===== config.mk =====
export PLATFORM = asap7
export DESIGN_NAME = nlm_cfg_master
export DESIGN_NICKNAME = d
export VERILOG_FILES = /design/src/rtl/nlm_cfg_pkg.sv /design/src/rtl/nlm_cfg_prio_enc.sv /design/src/rtl/nlm_cfg_master.sv
export SDC_FILE = /design/constraint.sdc
export NUM_CORES = 1
export LEC_CHECK = 0
export ABC_AREA = 1
export BUFFER_PORTS_ARGS = -buffer_cell BUFx2_ASAP7_75t_R
export CORE_MARGIN = 2
export CORE_UTILIZATION = 37
export CORNER = TC
export CTS_BUF_LIST = BUFx4_ASAP7_75t_R
export CTS_CLUSTER_SIZE = 25
export DETAILED_ROUTE_END_ITERATION = 10
export HOLD_SLACK_MARGIN = 8.0
export PLACE_DENSITY_LB_ADDON = 0.15
export SYNTH_ARGS = -nofsm -noshare
export SYNTH_HDL_FRONTEND = slang
export SYNTH_SLANG_ARGS = --single-unit
export TNS_END_PERCENT = 1

===== constraint.sdc =====
# times in ps, capacitances in fF
create_clock -name clk -period 310 [get_ports clk]
set_input_delay 62 -clock clk [delete_from_list [all_inputs] [get_ports clk]]
set_output_delay 62 -clock clk [all_outputs]
set_load 3 [all_outputs]

===== src/rtl/nlm_cfg_pkg.sv =====
// Shared constants, reset defaults and FSM state type for the NLM config master.
package nlm_cfg_pkg;

    localparam int ADDR_WIDTH = 3;
    localparam int CFG_WIDTH  = 16;
    localparam int CFG_DEPTH  = 2 ** ADDR_WIDTH;

    // Index 0 is the rightmost element.
    localparam logic [CFG_DEPTH-1:0][CFG_WIDTH-1:0] NLM_CFG_DEFAULT = {
        16'h0000, 16'h0000, 16'h0000, 16'h0000,
        16'h0000, 16'h0002, 16'h0005, 16'h0040
    };

    typedef enum logic [1:0] {
        IDLE  = 2'd0,
        ARMED = 2'd1,
        SEND  = 2'd2
    } cfg_state_e;

endpackage


===== src/rtl/nlm_cfg_prio_enc.sv =====
// Lowest-set-bit encoder over the dirty vector; purely combinational.
module nlm_cfg_prio_enc #(
    parameter int W = 3
) (
    input  logic [2**W-1:0] vec_i,
    output logic [W-1:0]    idx_o,
    output logic            any_o
);

    always_comb begin
        idx_o = '0;
        any_o = |vec_i;
        // Descending scan so the lowest set bit is the last assignment.
        for (int i = 2 ** W - 1; i >= 0; i--) begin
            if (vec_i[i]) idx_o = W'(i);
        end
    end

endmodule


===== src/rtl/nlm_cfg_master.sv =====
// Shadow config bank that flushes dirty entries to the NLM block at frame start.
// Optional host readback port enabled by defining NLM_CFG_READBACK_EN.
module nlm_cfg_master
    import nlm_cfg_pkg::*;
#(
    parameter int ADDR_WIDTH = nlm_cfg_pkg::ADDR_WIDTH,
    parameter int CFG_WIDTH  = nlm_cfg_pkg::CFG_WIDTH
) (
    input  logic                  clk,
    input  logic                  rst,
    input  logic                  host_wr_i,
    input  logic [ADDR_WIDTH-1:0] host_addr_i,
    input  logic [CFG_WIDTH-1:0]  host_data_i,
    output logic                  host_ready_o,
    input  logic                  commit_i,
    input  logic                  frame_sync_i,
    output logic [ADDR_WIDTH-1:0] config_addr_o,
    output logic [CFG_WIDTH-1:0]  config_data_o,
    output logic                  config_en,
    output logic                  busy_o,
`ifdef NLM_CFG_READBACK_EN
    input  logic [ADDR_WIDTH-1:0] host_raddr_i,
    output logic [CFG_WIDTH-1:0]  host_rdata_o,
`endif
    output logic                  done_o
);

    localparam int DEPTH = 2 ** ADDR_WIDTH;

    cfg_state_e            state_q, state_d;
    logic [CFG_WIDTH-1:0]  shadow_q [DEPTH];
    logic [CFG_WIDTH-1:0]  shadow_d [DEPTH];
    logic [DEPTH-1:0]      dirty_q, dirty_d, dirty_w;
    logic                  recommit_q, recommit_d;
    logic [ADDR_WIDTH-1:0] cfg_addr_q, cfg_addr_d;
    logic [CFG_WIDTH-1:0]  cfg_data_q, cfg_data_d;
    logic                  cfg_en_q, cfg_en_d;
    logic                  done_q, done_d;
    logic                  busy_q, busy_d;
    logic                  ready_q, ready_d;
    logic                  host_acc;
    logic                  issue;
    logic [ADDR_WIDTH-1:0] pick_idx;
    logic                  pick_any;

    // Picks from the post-write dirty view so a write landing on the
    // frame-start edge is part of the flush it triggers.
    nlm_cfg_prio_enc #(.W(ADDR_WIDTH)) u_prio (
        .vec_i (dirty_w),
        .idx_o (pick_idx),
        .any_o (pick_any)
    );

    always_comb begin
        host_acc = host_wr_i && ready_q;
        dirty_w  = dirty_q;
        shadow_d = shadow_q;
        if (host_acc) begin
            dirty_w[host_addr_i]  = 1'b1;
            shadow_d[host_addr_i] = host_data_i;
        end

        state_d    = state_q;
        dirty_d    = dirty_w;
        recommit_d = recommit_q;
        cfg_en_d   = 1'b0;
        cfg_addr_d = cfg_addr_q;
        cfg_data_d = cfg_data_q;
        done_d     = 1'b0;
        issue      = 1'b0;

        case (state_q)
            IDLE: begin
                if (commit_i) state_d = ARMED;
            end
            ARMED: begin
                if (frame_sync_i) begin
                    if (pick_any) begin
                        issue   = 1'b1;
                        state_d = SEND;
                    end else begin
                        done_d  = 1'b1;
                        state_d = IDLE;
                    end
                end
            end
            SEND: begin
                recommit_d = recommit_q | commit_i;
                if (pick_any) begin
                    issue = 1'b1;
                end else begin
                    done_d     = 1'b1;
                    state_d    = (recommit_q | commit_i) ? ARMED : IDLE;
                    recommit_d = 1'b0;
                end
            end
            default: state_d = IDLE;
        endcase

        if (issue) begin
            cfg_en_d          = 1'b1;
            cfg_addr_d        = pick_idx;
            cfg_data_d        = shadow_d[pick_idx];
            dirty_d[pick_idx] = 1'b0;
        end

        busy_d  = (state_d != IDLE);
        // Host stays locked out through the done cycle.
        ready_d = (state_d != SEND) && !done_d;
    end

    always_ff @(posedge clk) begin
        if (rst) begin
            state_q    <= ARMED;
            dirty_q    <= '1;
            recommit_q <= 1'b0;
            cfg_en_q   <= 1'b0;
            cfg_addr_q <= '0;
            cfg_data_q <= '0;
            done_q     <= 1'b0;
            busy_q     <= 1'b0;
            ready_q    <= 1'b0;
            for (int i = 0; i < DEPTH; i++) shadow_q[i] <= CFG_WIDTH'(NLM_CFG_DEFAULT[i]);
        end else begin
            state_q    <= state_d;
            dirty_q    <= dirty_d;
            recommit_q <= recommit_d;
            cfg_en_q   <= cfg_en_d;
            cfg_addr_q <= cfg_addr_d;
            cfg_data_q <= cfg_data_d;
            done_q     <= done_d;
            busy_q     <= busy_d;
            ready_q    <= ready_d;
            for (int i = 0; i < DEPTH; i++) shadow_q[i] <= shadow_d[i];
        end
    end

`ifdef NLM_CFG_READBACK_EN
    logic [CFG_WIDTH-1:0] rdata_q, rdata_d;

    always_comb rdata_d = shadow_q[host_raddr_i];

    always_ff @(posedge clk) begin
        if (rst) rdata_q <= '0;
        else     rdata_q <= rdata_d;
    end

    assign host_rdata_o = rdata_q;
`else
    // No read port: the shadow bank is write-only from the host side.
`endif

    assign host_ready_o  = ready_q;
    assign config_addr_o = cfg_addr_q;
    assign config_data_o = cfg_data_q;
    assign config_en     = cfg_en_q;
    assign busy_o        = busy_q;
    assign done_o        = done_q;

endmodule


==> summary.md, run 1 <==
| Metric | Value |
|---|---|
| Status | `complete, but fails checks` |
| Failing checks | `setup timing` |
| Vias per cell | `between 6 and 7` |
| Startpoint types | `flip-flop` |
| RSZ-0062 raised after global routing | `true` |
| Nets | `1251` |
| Period minus WS final | `347 ps` |
| # diodes | `0` |
| Syn_area_per_cell | `0.129 um2` |
| Peak supply drop | `2.45 mV` |
| Gpl congestion | `0.542` |
| Largest net degree at the start of global routing | `37` |
| Worst rel slew slack | `63.3%` |
| Gr ovfl total | `0` |
| CTS tree | `built` |
| YS warnings | `1` |
| PD cells | `7840 nW/um2` |
| Min-Delay Startpoint | `rst` |
| Critical-path cell list | `BUFx6f, NOR3x2, BUFx3, AND2x4, NOR2x2, AND2x4, AND3x4, AND2x4, NOR2x2, INVx2, BUFx6f, AO21x1, AOI21x1` |
| CP bufs+invs | `4` |
| M4 routed WL | `between 150 and 200 um` |
| Number of synthesized register bits | `161` |
| Hold Violations, Final | `0` |
| DRT iter0 DRCs | `109` |
| Routed Antenna Nets | `0` |
| Sequential share of the synthesized area | `between 30% and 40%` |
| Net Count, Synth | `~1100` |
| Critical path fanouts, max | `10` |
| Drt pass-1 iters | `3` |
| Clock Sinks | `about 160` |
| Core area | `360 um2` |
| Drt total wl | `3.24 mm` |
| Syn-to-layout area delta | `18.9%` |
| CTS Buf Count | `17` |
| Die X-Extent | `23.1 um` |
| Least-Margin Pin Slew | `around 120 ps` |
| Cells after synthesis | `1048` |
| CTS max path bufs | `2` |
| Setup violations, final | `28` |
| Commonest non-fill, non-tap cell in the layout | `NOR2x1` |
| Max-Cap Viols | `0` |
| Row Count | `70` |
| Vias in the first global route | `between 8000 and 9000` |
| Initial core utilization | `37.6%` |
| Crit-path max cell delay | `72 ps` |
| Max-slew violation count | `0` |
| Worst setup margin | `-37.1 ps` |
| DR vias | `9455` |
| RR Startpoint | `host_ready_o$_SDFF_PP0_` |
| Setup Skew | `5.78 ps` |
| WL M3 | `between 1.5 and 2 mm` |
| CTS clk-pin slew, worst paths | `27 ps` |
| Post-Syn Area | `around 140 um2` |
| Die Y | `23.1 um` |
| H-tree levels | `4` |
| Primary FF master, synth | `DFFHQNx1` |
| First-pass GRT wire length | `4.80 mm` |
| CTS Root Buffer Type | `BUFx4` |
| CP endpoint kind | `flip-flop` |
| Async SR Flop Fraction | `0%` |
| Leak Pwr | `172 nW` |
| DRC Markers | `0` |
| CP required | `about 370 ps` |
| Wl on M2 | `between 1 and 1.5 mm` |
| Most frequent cells in the layout | `NOR2x1, DFFHQNx1, BUFx3, AOI21x1, AO21x1` |
| Crit path from | `host_ready_o$_SDFF_PP0_` |
| Crit path arrival time | `412 ps` |
| Max frequency | `about 2.9 GHz` |
| Post-DP HPWL | `2.16 mm` |
| WS Path Type | `flip-flop to flip-flop` |
| # IOs | `47` |
| Final period util | `112%` |
| Total Routing Usage GR | `under 10%` |
| Die area | `536 um2` |
| CP most frequent cell | `AND2x4` |
| Hold Path Class | `primary input to flip-flop` |
| Setup TNS | `-799 ps` |
| Cell variety after synth | `31` |
| WL per Instance | `2.35 um` |
| Crit path max-delay family | `simple AND/OR/NAND/NOR gates` |
| Share of cells above drive strength 1 | `about a third` |
| Final Power | `0.00126 W` |
| Port Buf Inserts | `46` |
| Clk Latency, worst-skew pair | `79 ps` |
| Worst path slowest cell | `DFFHQNx2` |
[logic make-up (layout without fill, tap and decap cells)]
family,count (synthesis),count (layout),synth area share (%)
compound gates,352,352,27.5
simple gates,384,384,29.2
buf+inv,151,342,8.70
flops,161,161,34.6
[path summary, 6_finish.rpt]
check / endpoint / slack (ps) / cells past startpoint
worst max-delay path: config_data_o[12]$_SDFFE_PP0P_ / -37 / 13
worst min-delay path: shadow_q[111]$_SDFF_PP0_ / 26 / 2
worst max register to register: config_data_o[12]$_SDFFE_PP0P_ / -37 / 13
worst min register to register: shadow_q[54]$_SDFF_PP0_ / 67 / 2
[repair_timing]
action                                 4_1_cts  5_1_grt
endpoints found under the hold margin        0        0
setup endpoints to repair                   28       31
resized for setup                            5       46
pin swaps                                    5       14
gates cloned                                 0        9
setup buffers                                0        6
hold buffers                                 0        0
[synth_stat cells, drive strengths merged, types with 2 or more instances]
library cell	instances	area share (%)
AND2	13	1.2
AND3	6	0.47
AO21	92	5.9
AOI21	118	10
BUF	100	6.8
DFFHQN	161	35
INV	51	1.9
NAND2	73	4.8
NAND3	2	0.33
NOR2	215	14
NOR3	66	7.9
OA21	71	5.3
OAI21	70	6.0
OR3	6	0.39
OR4	2	0.15
[power breakdown]
part | switching (W) | total, W | leakage [nW] | internal (W)
Clock | 0.000223 | 0.000342 | 3.07 | 0.000119
Sequential | 0.00000903 | 0.000645 | 35.4 | 0.000636
Combinational | 0.000167 | 0.000277 | 133 | 0.000110
[through the flow]
step	utilization (%)	setup WS [ps]	hold slack [ps]	cells	instance area, um2
global route	44.8	-48.2	20.5	1379	161
finish	44.8	-37.1	25.6	1379	161
floorplan	-	-20.8	63.9	1048	136
detailed placement	42.8	-65.1	67.2	1333	154
global placement	42.8	-64.7	67.0	1333	154
CTS	43.6	-39.3	22.5	1364	157
[final cells by class]
type / count / area [um2]
timing repair inverter: 2 / 0.365
tap: 140 / 4.08
fill: 1882 / 199
clock buffer: 18 / 1.84
clock inverter: 13 / 0.904
multi-input combinational: 736 / 77.4
timing repair buffer: 258 / 26.7
sequential: 161 / 47.0
inverter: 51 / 2.99
[registers in the layout (all words and copies together), names as in the netlist]
register,flops
host_ready_o,1
busy_o,1
state_q,2
config_addr_o,3
recommit_q,1
done_o,1
dirty_q,8
shadow_q,128
config_data_o,16
[layer usage]
metal  global-route usage, %  part of all wire [%]  up-vias
M2                      16.7                    43     5303
M5                      1.91                   2.7        0
M3                      14.4                    49      293
M1                         -                     -     3795
M7                         0                     0        -
M4                      1.83                   5.1       64
M6                         0                     0        0
Power figures use the tool's default switching activity.
==> run 2: changes to the inputs <==
==> constraint.sdc (replaced) <==
# times in ps, capacitances in fF
create_clock -name clk -period 280 [get_ports clk]
set_input_delay 56 -clock clk [delete_from_list [all_inputs] [get_ports clk]]
set_output_delay 56 -clock clk [all_outputs]
set_load 3 [all_outputs]
==> summary.md, run 2 (synthesis gave the netlist of run 1 again) <==
| Metric | Value |
|---|---|
| First-pass GRT wire length | `4.99 mm` |
| # fillers | `1887` |
| Min-Delay Startpoint | `frame_sync_i` |
| Final period util | `126%` |
| Drt total wl | `3.29 mm` |
| CTS Root Buffer Type | `BUFx4` |
| Syn-to-layout area delta | `19.0%` |
| DRT iter0 DRCs | `109` |
| CTS max path bufs | `2` |
| Fin Hold WS | `25.5 ps` |
| Area after DPL | `roughly 150 um2` |
| Drt pass-1 iters | `4` |
| Grt M2 use | `between 10% and 20%` |
| Hold Violations, Final | `0` |
| Nets | `between 1000 and 1500` |
| Failing checks | `setup timing` |
| # IOs | `47` |
| Critical path fanouts, max | `17` |
| Vias in the first global route | `8753` |
| Max frequency | `~2.8 GHz` |
| Status | `complete, but fails checks` |
| CTS hold repair buffers | `0` |
| CP endpoint kind | `flip-flop` |
| Largest net degree at the start of global routing | `87` |
| Vias per cell | `approximately 7` |
| RSZ-0062 raised after global routing | `true` |
| Reg-to-reg endpoint | `config_data_o[12]$_SDFFE_PP0P_` |
| WS Path Type | `flip-flop to flip-flop` |
| WL per Instance | `about 2.4 um` |
| Worst setup margin | `-73.8 ps` |
| CP required | `approximately 350 ps` |
| Hold path depth | `4` |
| Final Power | `0.00141 W` |
| Least-Margin Pin Slew | `129 ps` |
| Setup violations, final | `47` |
| Setup Skew | `6.89 ps` |
| PD cells | `about 8700 nW/um2` |
| Leak Pwr | `172 nW` |
| Commonest non-fill, non-tap cell in the layout | `NOR2x1` |
| H-tree levels | `4` |
| Reg area | `47.0 um2` |
| Post-DP HPWL | `roughly 2.2 mm` |
| Share of cells above drive strength 1 | `about 33%` |
| Die area | `536 um2` |
| Startpoint types | `flip-flop` |
| Port Buf Inserts | `46` |
| Most frequent cells in the layout | `NOR2x1, BUFx3, DFFHQNx1, AOI21x1, AO21x1` |
| Period minus WS final | `approximately 350 ps` |
| Core area | `roughly 360 um2` |
| Max-slew violation count | `0` |
| Crit path arrival time | `428 ps` |
| Initial core utilization | `37.6%` |
| Top Usage Layer GRT | `M2` |
| R2R Setup Slk | `-74 ps` |
| CTS tree | `built` |
| Max-Cap Viols | `0` |
| Setup TNS | `-1915 ps` |
| Clk Latency, worst-skew pair | `80 ps` |
| Total Routing Usage GR | `under 10%` |
| FF-to-FF path depth | `12` |
| M3 Use GR | `15.6%` |
| Routed Antenna Nets | `0` |
| CTS clk-pin slew, worst paths | `27 ps` |
| Post-route cell area | `about 160 um2` |
| Die X-Extent | `23.1 um` |
| Row Count | `70` |
| Area of the multi-input gates | `around 77 um2` |
| RR Startpoint | `host_ready_o$_SDFF_PP0_` |
| Gr ovfl total | `0` |
| Max FFs per register | `128` |
| Biggest register | `shadow_q` |
| # diodes | `0` |
| Peak supply drop | `2.80 mV` |
| Worst rel slew slack | `between 50% and 60%` |
| DR vias | `9574` |
| Gpl congestion | `0.562` |
| DRC Markers | `0` |
| Hold Path Class | `primary input to flip-flop` |
| M4 Track Usage GR | `around 1.9%` |
| Die Y | `23.1 um` |
| Worst Hold Endpoint | `host_ready_o$_SDFF_PP0_` |
| Clock Sinks | `161` |
| CTS Buf Count | `17` |
## run 2: changes by cell type in the layout (fill, tap and decap cells not counted), sizes merged
cell,before,now
INV,65,67
CKINVDC,1,0
BUF,276,288
## run 2: layer usage
| layer | routed length (um) | up-vias | part of all wire, % |
|---|---|---|---|
| M7 | 0 | - | 0 |
| M6 | 0 | 0 | 0 |
| M5 | 85 | 0 | 2.6 |
| M4 | 175 | 65 | 5.3 |
| M3 | 1640 | 298 | 50 |
| M2 | 1390 | 5391 | 42 |
| M1 | - | 3820 | - |
## run 2: critical path: stages, from the launching register on
cell and delay (ps):
DFFHQNx2 81, NOR3x1 28, AND3x1 36, INVx2 13, AND2x4 24, BUFx3 30
INVx6 20, BUFx12f 26, NOR3x1 23, OAI21x1 17, AOI21x1 14, NOR2x1 15
AOI21x1 10
## run 2: what timing repair did
item | in CTS | in global routing
resized for setup | 48 | 6
endpoints found under the setup margin | 52 | 87
pin swaps | 6 | 3
cloned | 7 | 0
setup buffers | 8 | 3
## run 2: power by group
part | switching, W | leakage, nW | internal (W) | total, W
sequential | 0.0000101 | 35.4 | 0.000704 | 0.000714
clock | 0.000261 | 3.26 | 0.000130 | 0.000391
combinational | 0.000184 | 133 | 0.000118 | 0.000302
total | 0.000455 | 172 | 0.000952 | 0.00141
## run 2: how the worst max path moves through the flow
stage | start | end | slack [ps] | depth (start not counted)
finish | host_ready_o$_SDFF_PP0_ | config_data_o[12]$_SDFFE_PP0P_ | -74 | 12
global route | host_ready_o$_SDFF_PP0_ | config_data_o[12]$_SDFFE_PP0P_ | -85 | 12
CTS | host_ready_o$_SDFF_PP0_ | config_data_o[12]$_SDFFE_PP0P_ | -70 | 12
detailed placement | host_wr_i | dirty_q[2]$_SDFF_PP1_ | -98 | 12
global placement | host_wr_i | dirty_q[2]$_SDFF_PP1_ | -99 | 12
floorplan | host_ready_o$_SDFF_PP0_ | config_data_o[10]$_SDFFE_PP0P_ | -51 | 13
## run 2: layout make-up
cell class,instances,share of cell area (%)
clock buffer,17,1.08
multi-input combinational,736,47.8
sequential,161,29.1
inverter,51,1.69
clock inverter,15,0.705
timing repair inverter,1,0.0904
timing repair buffer,271,17.0
tap,140,2.53
## run 2: through the flow
step                      instances  worst slack (ps)  util, %
after floorplan                1048             -50.8        -
after global placement         1342             -99.4     42.9
after detailed placement       1342             -98.3     42.9
after CTS                      1389             -69.9     44.6
after global routing           1392             -84.8     44.8
final                          1392             -73.8     44.8
==> run 3: changes to the inputs <==
--- a/config.mk
+++ b/config.mk
@@ -15,6 +15,7 @@
 export DETAILED_ROUTE_END_ITERATION = 10
 export HOLD_SLACK_MARGIN = 8.0
 export PLACE_DENSITY_LB_ADDON = 0.15
+export SKIP_CTS_REPAIR_TIMING = 1
 export SYNTH_ARGS = -nofsm -noshare
 export SYNTH_HDL_FRONTEND = slang
 export SYNTH_SLANG_ARGS = --single-unit
==> summary.md, run 3 (synthesis gave the netlist of run 1 again) <==
| Metric | Value |
|---|---|
| Row Count | `70` |
| Flop pwr share | `between 50% and 60%` |
| Startpoint types | `flip-flop` |
| Hold Path Class | `primary input to flip-flop` |
| CTS max path bufs | `2` |
| Hold Violations, Final | `0` |
| RR Startpoint | `host_ready_o$_SDFF_PP0_` |
| Status | `complete, but fails checks` |
| Worst setup margin | `-71.7 ps` |
| Syn-to-layout area delta | `20.2%` |
| RSZ-0062 raised after global routing | `true` |
| Routed Antenna Nets | `0` |
| WL M3 | `1.66 mm` |
| Net Sw Power | `between 0.0004 and 0.0005 W` |
| DRT iter0 DRCs | `92` |
| Least-Margin Pin Slew | `172 ps` |
| Vias per cell | `6.89` |
| Worst rel slew slack | `a little under half` |
| Clock Sinks | `161` |
| Post-DP HPWL | `~2.2 mm` |
| Wl on M2 | `1.38 mm` |
| Total Routing Usage GR | `7.29%` |
| Setup TNS | `-1781 ps` |
| CTS tree | `built` |
| Drt total wl | `3.32 mm` |
| CTS clk-pin slew, worst paths | `around 27 ps` |
| Max FFs per register | `128` |
| Drt pass-1 iters | `3` |
| Min-Delay Startpoint | `frame_sync_i` |
| Worst path slowest cell | `DFFHQNx2` |
| DP Worst Slack | `-98.3 ps` |
| Critical path fanouts, max | `9` |
| Share of cells above drive strength 1 | `33.8%` |
| Setup violations, final | `33` |
| WS Path Type | `flip-flop to flip-flop` |
| Port Buf Inserts | `46` |
| Sw Share | `32.4%` |
| CTS Root Buffer Type | `BUFx4` |
| Leak Pwr | `between 150 and 200 nW` |
| M4 routed WL | `195 um` |
| Max frequency | `2.84 GHz` |
| First-pass GRT wire length | `just under 5 mm` |
| PD cells | `between 8000 and 9000 nW/um2` |
| Crit-path max cell delay | `81 ps` |
| Pint | `0.000955 W` |
| Peak supply drop | `2.81 mV` |
| Vias in the first global route | `8644` |
| Area after DPL | `155 um2` |
| Gpl congestion | `0.562` |
| Core area | `360 um2` |
| Die X-Extent | `23.1 um` |
| Post-route cell area | `163 um2` |
| Clock share of power | `27.8%` |
| Biggest register | `shadow_q` |
| Gr ovfl total | `0` |
| Clk Latency, worst-skew pair | `80 ps` |
| Setup Skew | `6.38 ps` |
| Period minus WS final | `352 ps` |
| # IOs | `47` |
| DRC Markers | `0` |
| Critical-path cell list | `NOR3x1, AND3x2, INVx2, AND2x4, NAND2x1, AOI21x1, BUFx10, INVx13, OAI21x1, AOI21x1, NOR2x1, AOI21x1` |
| Crit path from | `host_ready_o$_SDFF_PP0_` |
| CTS Buf Count | `17` |
| H-tree levels | `4` |
| Crit path arrival time | `417 ps` |
| Max-Cap Viols | `0` |
| Initial core utilization | `between 30% and 40%` |
| Max-slew violation count | `0` |
| CP most frequent cell | `AOI21x1` |
| CP required | `345 ps` |
| Die area | `536 um2` |
| # diodes | `0` |
| Nets | `between 1000 and 1500` |
| CP endpoint kind | `flip-flop` |
| Logic pwr share | `21.7%` |
| Largest net degree at the start of global routing | `87` |
| Most frequent cells in the layout | `NOR2x1, BUFx3, DFFHQNx1, AOI21x1, AO21x1` |
| Failing checks | `setup timing` |
| DR vias | `9641` |
| Die Y | `~23 um` |
| Commonest non-fill, non-tap cell in the layout | `NOR2x1` |
| Top Layer Used | `M5` |
| Final period util | `126%` |
| WL per Instance | `2.37 um` |
-- run 3: worst paths after layout --
check	end	slack, ps	cells after the start
setup / recovery	config_data_o[12]$_SDFFE_PP0P_	-72	12
setup reg to reg	config_data_o[12]$_SDFFE_PP0P_	-72	12
hold / removal	host_ready_o$_SDFF_PP0_	25	4
hold reg to reg	config_data_o[11]$_SDFFE_PP0P_	66	2
-- run 3: cell type report --
class	count	area (um2)
fill	1876	197
multi-input combinational	736	77.5
inverter	51	2.80
timing repair buffer	276	28.1
sequential	161	47.0
timing repair inverter	3	0.656
tap	140	4.08
clock buffer	17	1.74
clock inverter	15	1.14
-- run 3: metal layers --
layer	track usage, %	up-vias
M5	1.81	0
M1	-	3833
M2	16.6	5448
M3	15.0	297
M4	1.86	63
M6	0	0
M7	0	-
-- run 3: worst max-delay path, delay by kind of cell (launching register included) --
| family | cells | cell delay [ps] |
|---|---|---|
| AND/OR/NAND/NOR | 5 | 120 |
| flip-flops | 1 | 81 |
| buffers and inverters | 3 | 62 |
| AO/OA/AOI/OAI | 4 | 63 |
-- run 3: power groups by stage --
stage	clock network, W	registers [W]	logic (W)
6_report	0.000392	0.000714	0.000307
2_1_floorplan	0	0.000741	0.000209
3_3_place_gp	0	0.000744	0.000285
4_1_cts	0.000399	0.000714	0.000286
3_5_place_dp	0	0.000744	0.000285
5_1_grt	0.000418	0.000715	0.000321
-- run 3: metrics by stage --
stage	power, W	cells	hold slack [ps]	utilization [%]
floorplan	0.000950	1048	63.9	-
global route	0.00145	1399	21.8	45.2
detailed placement	0.00103	1342	66.7	42.9
CTS	0.00140	1374	20.7	43.7
finish	0.00141	1399	24.6	45.2
global placement	0.00103	1342	67.2	42.9
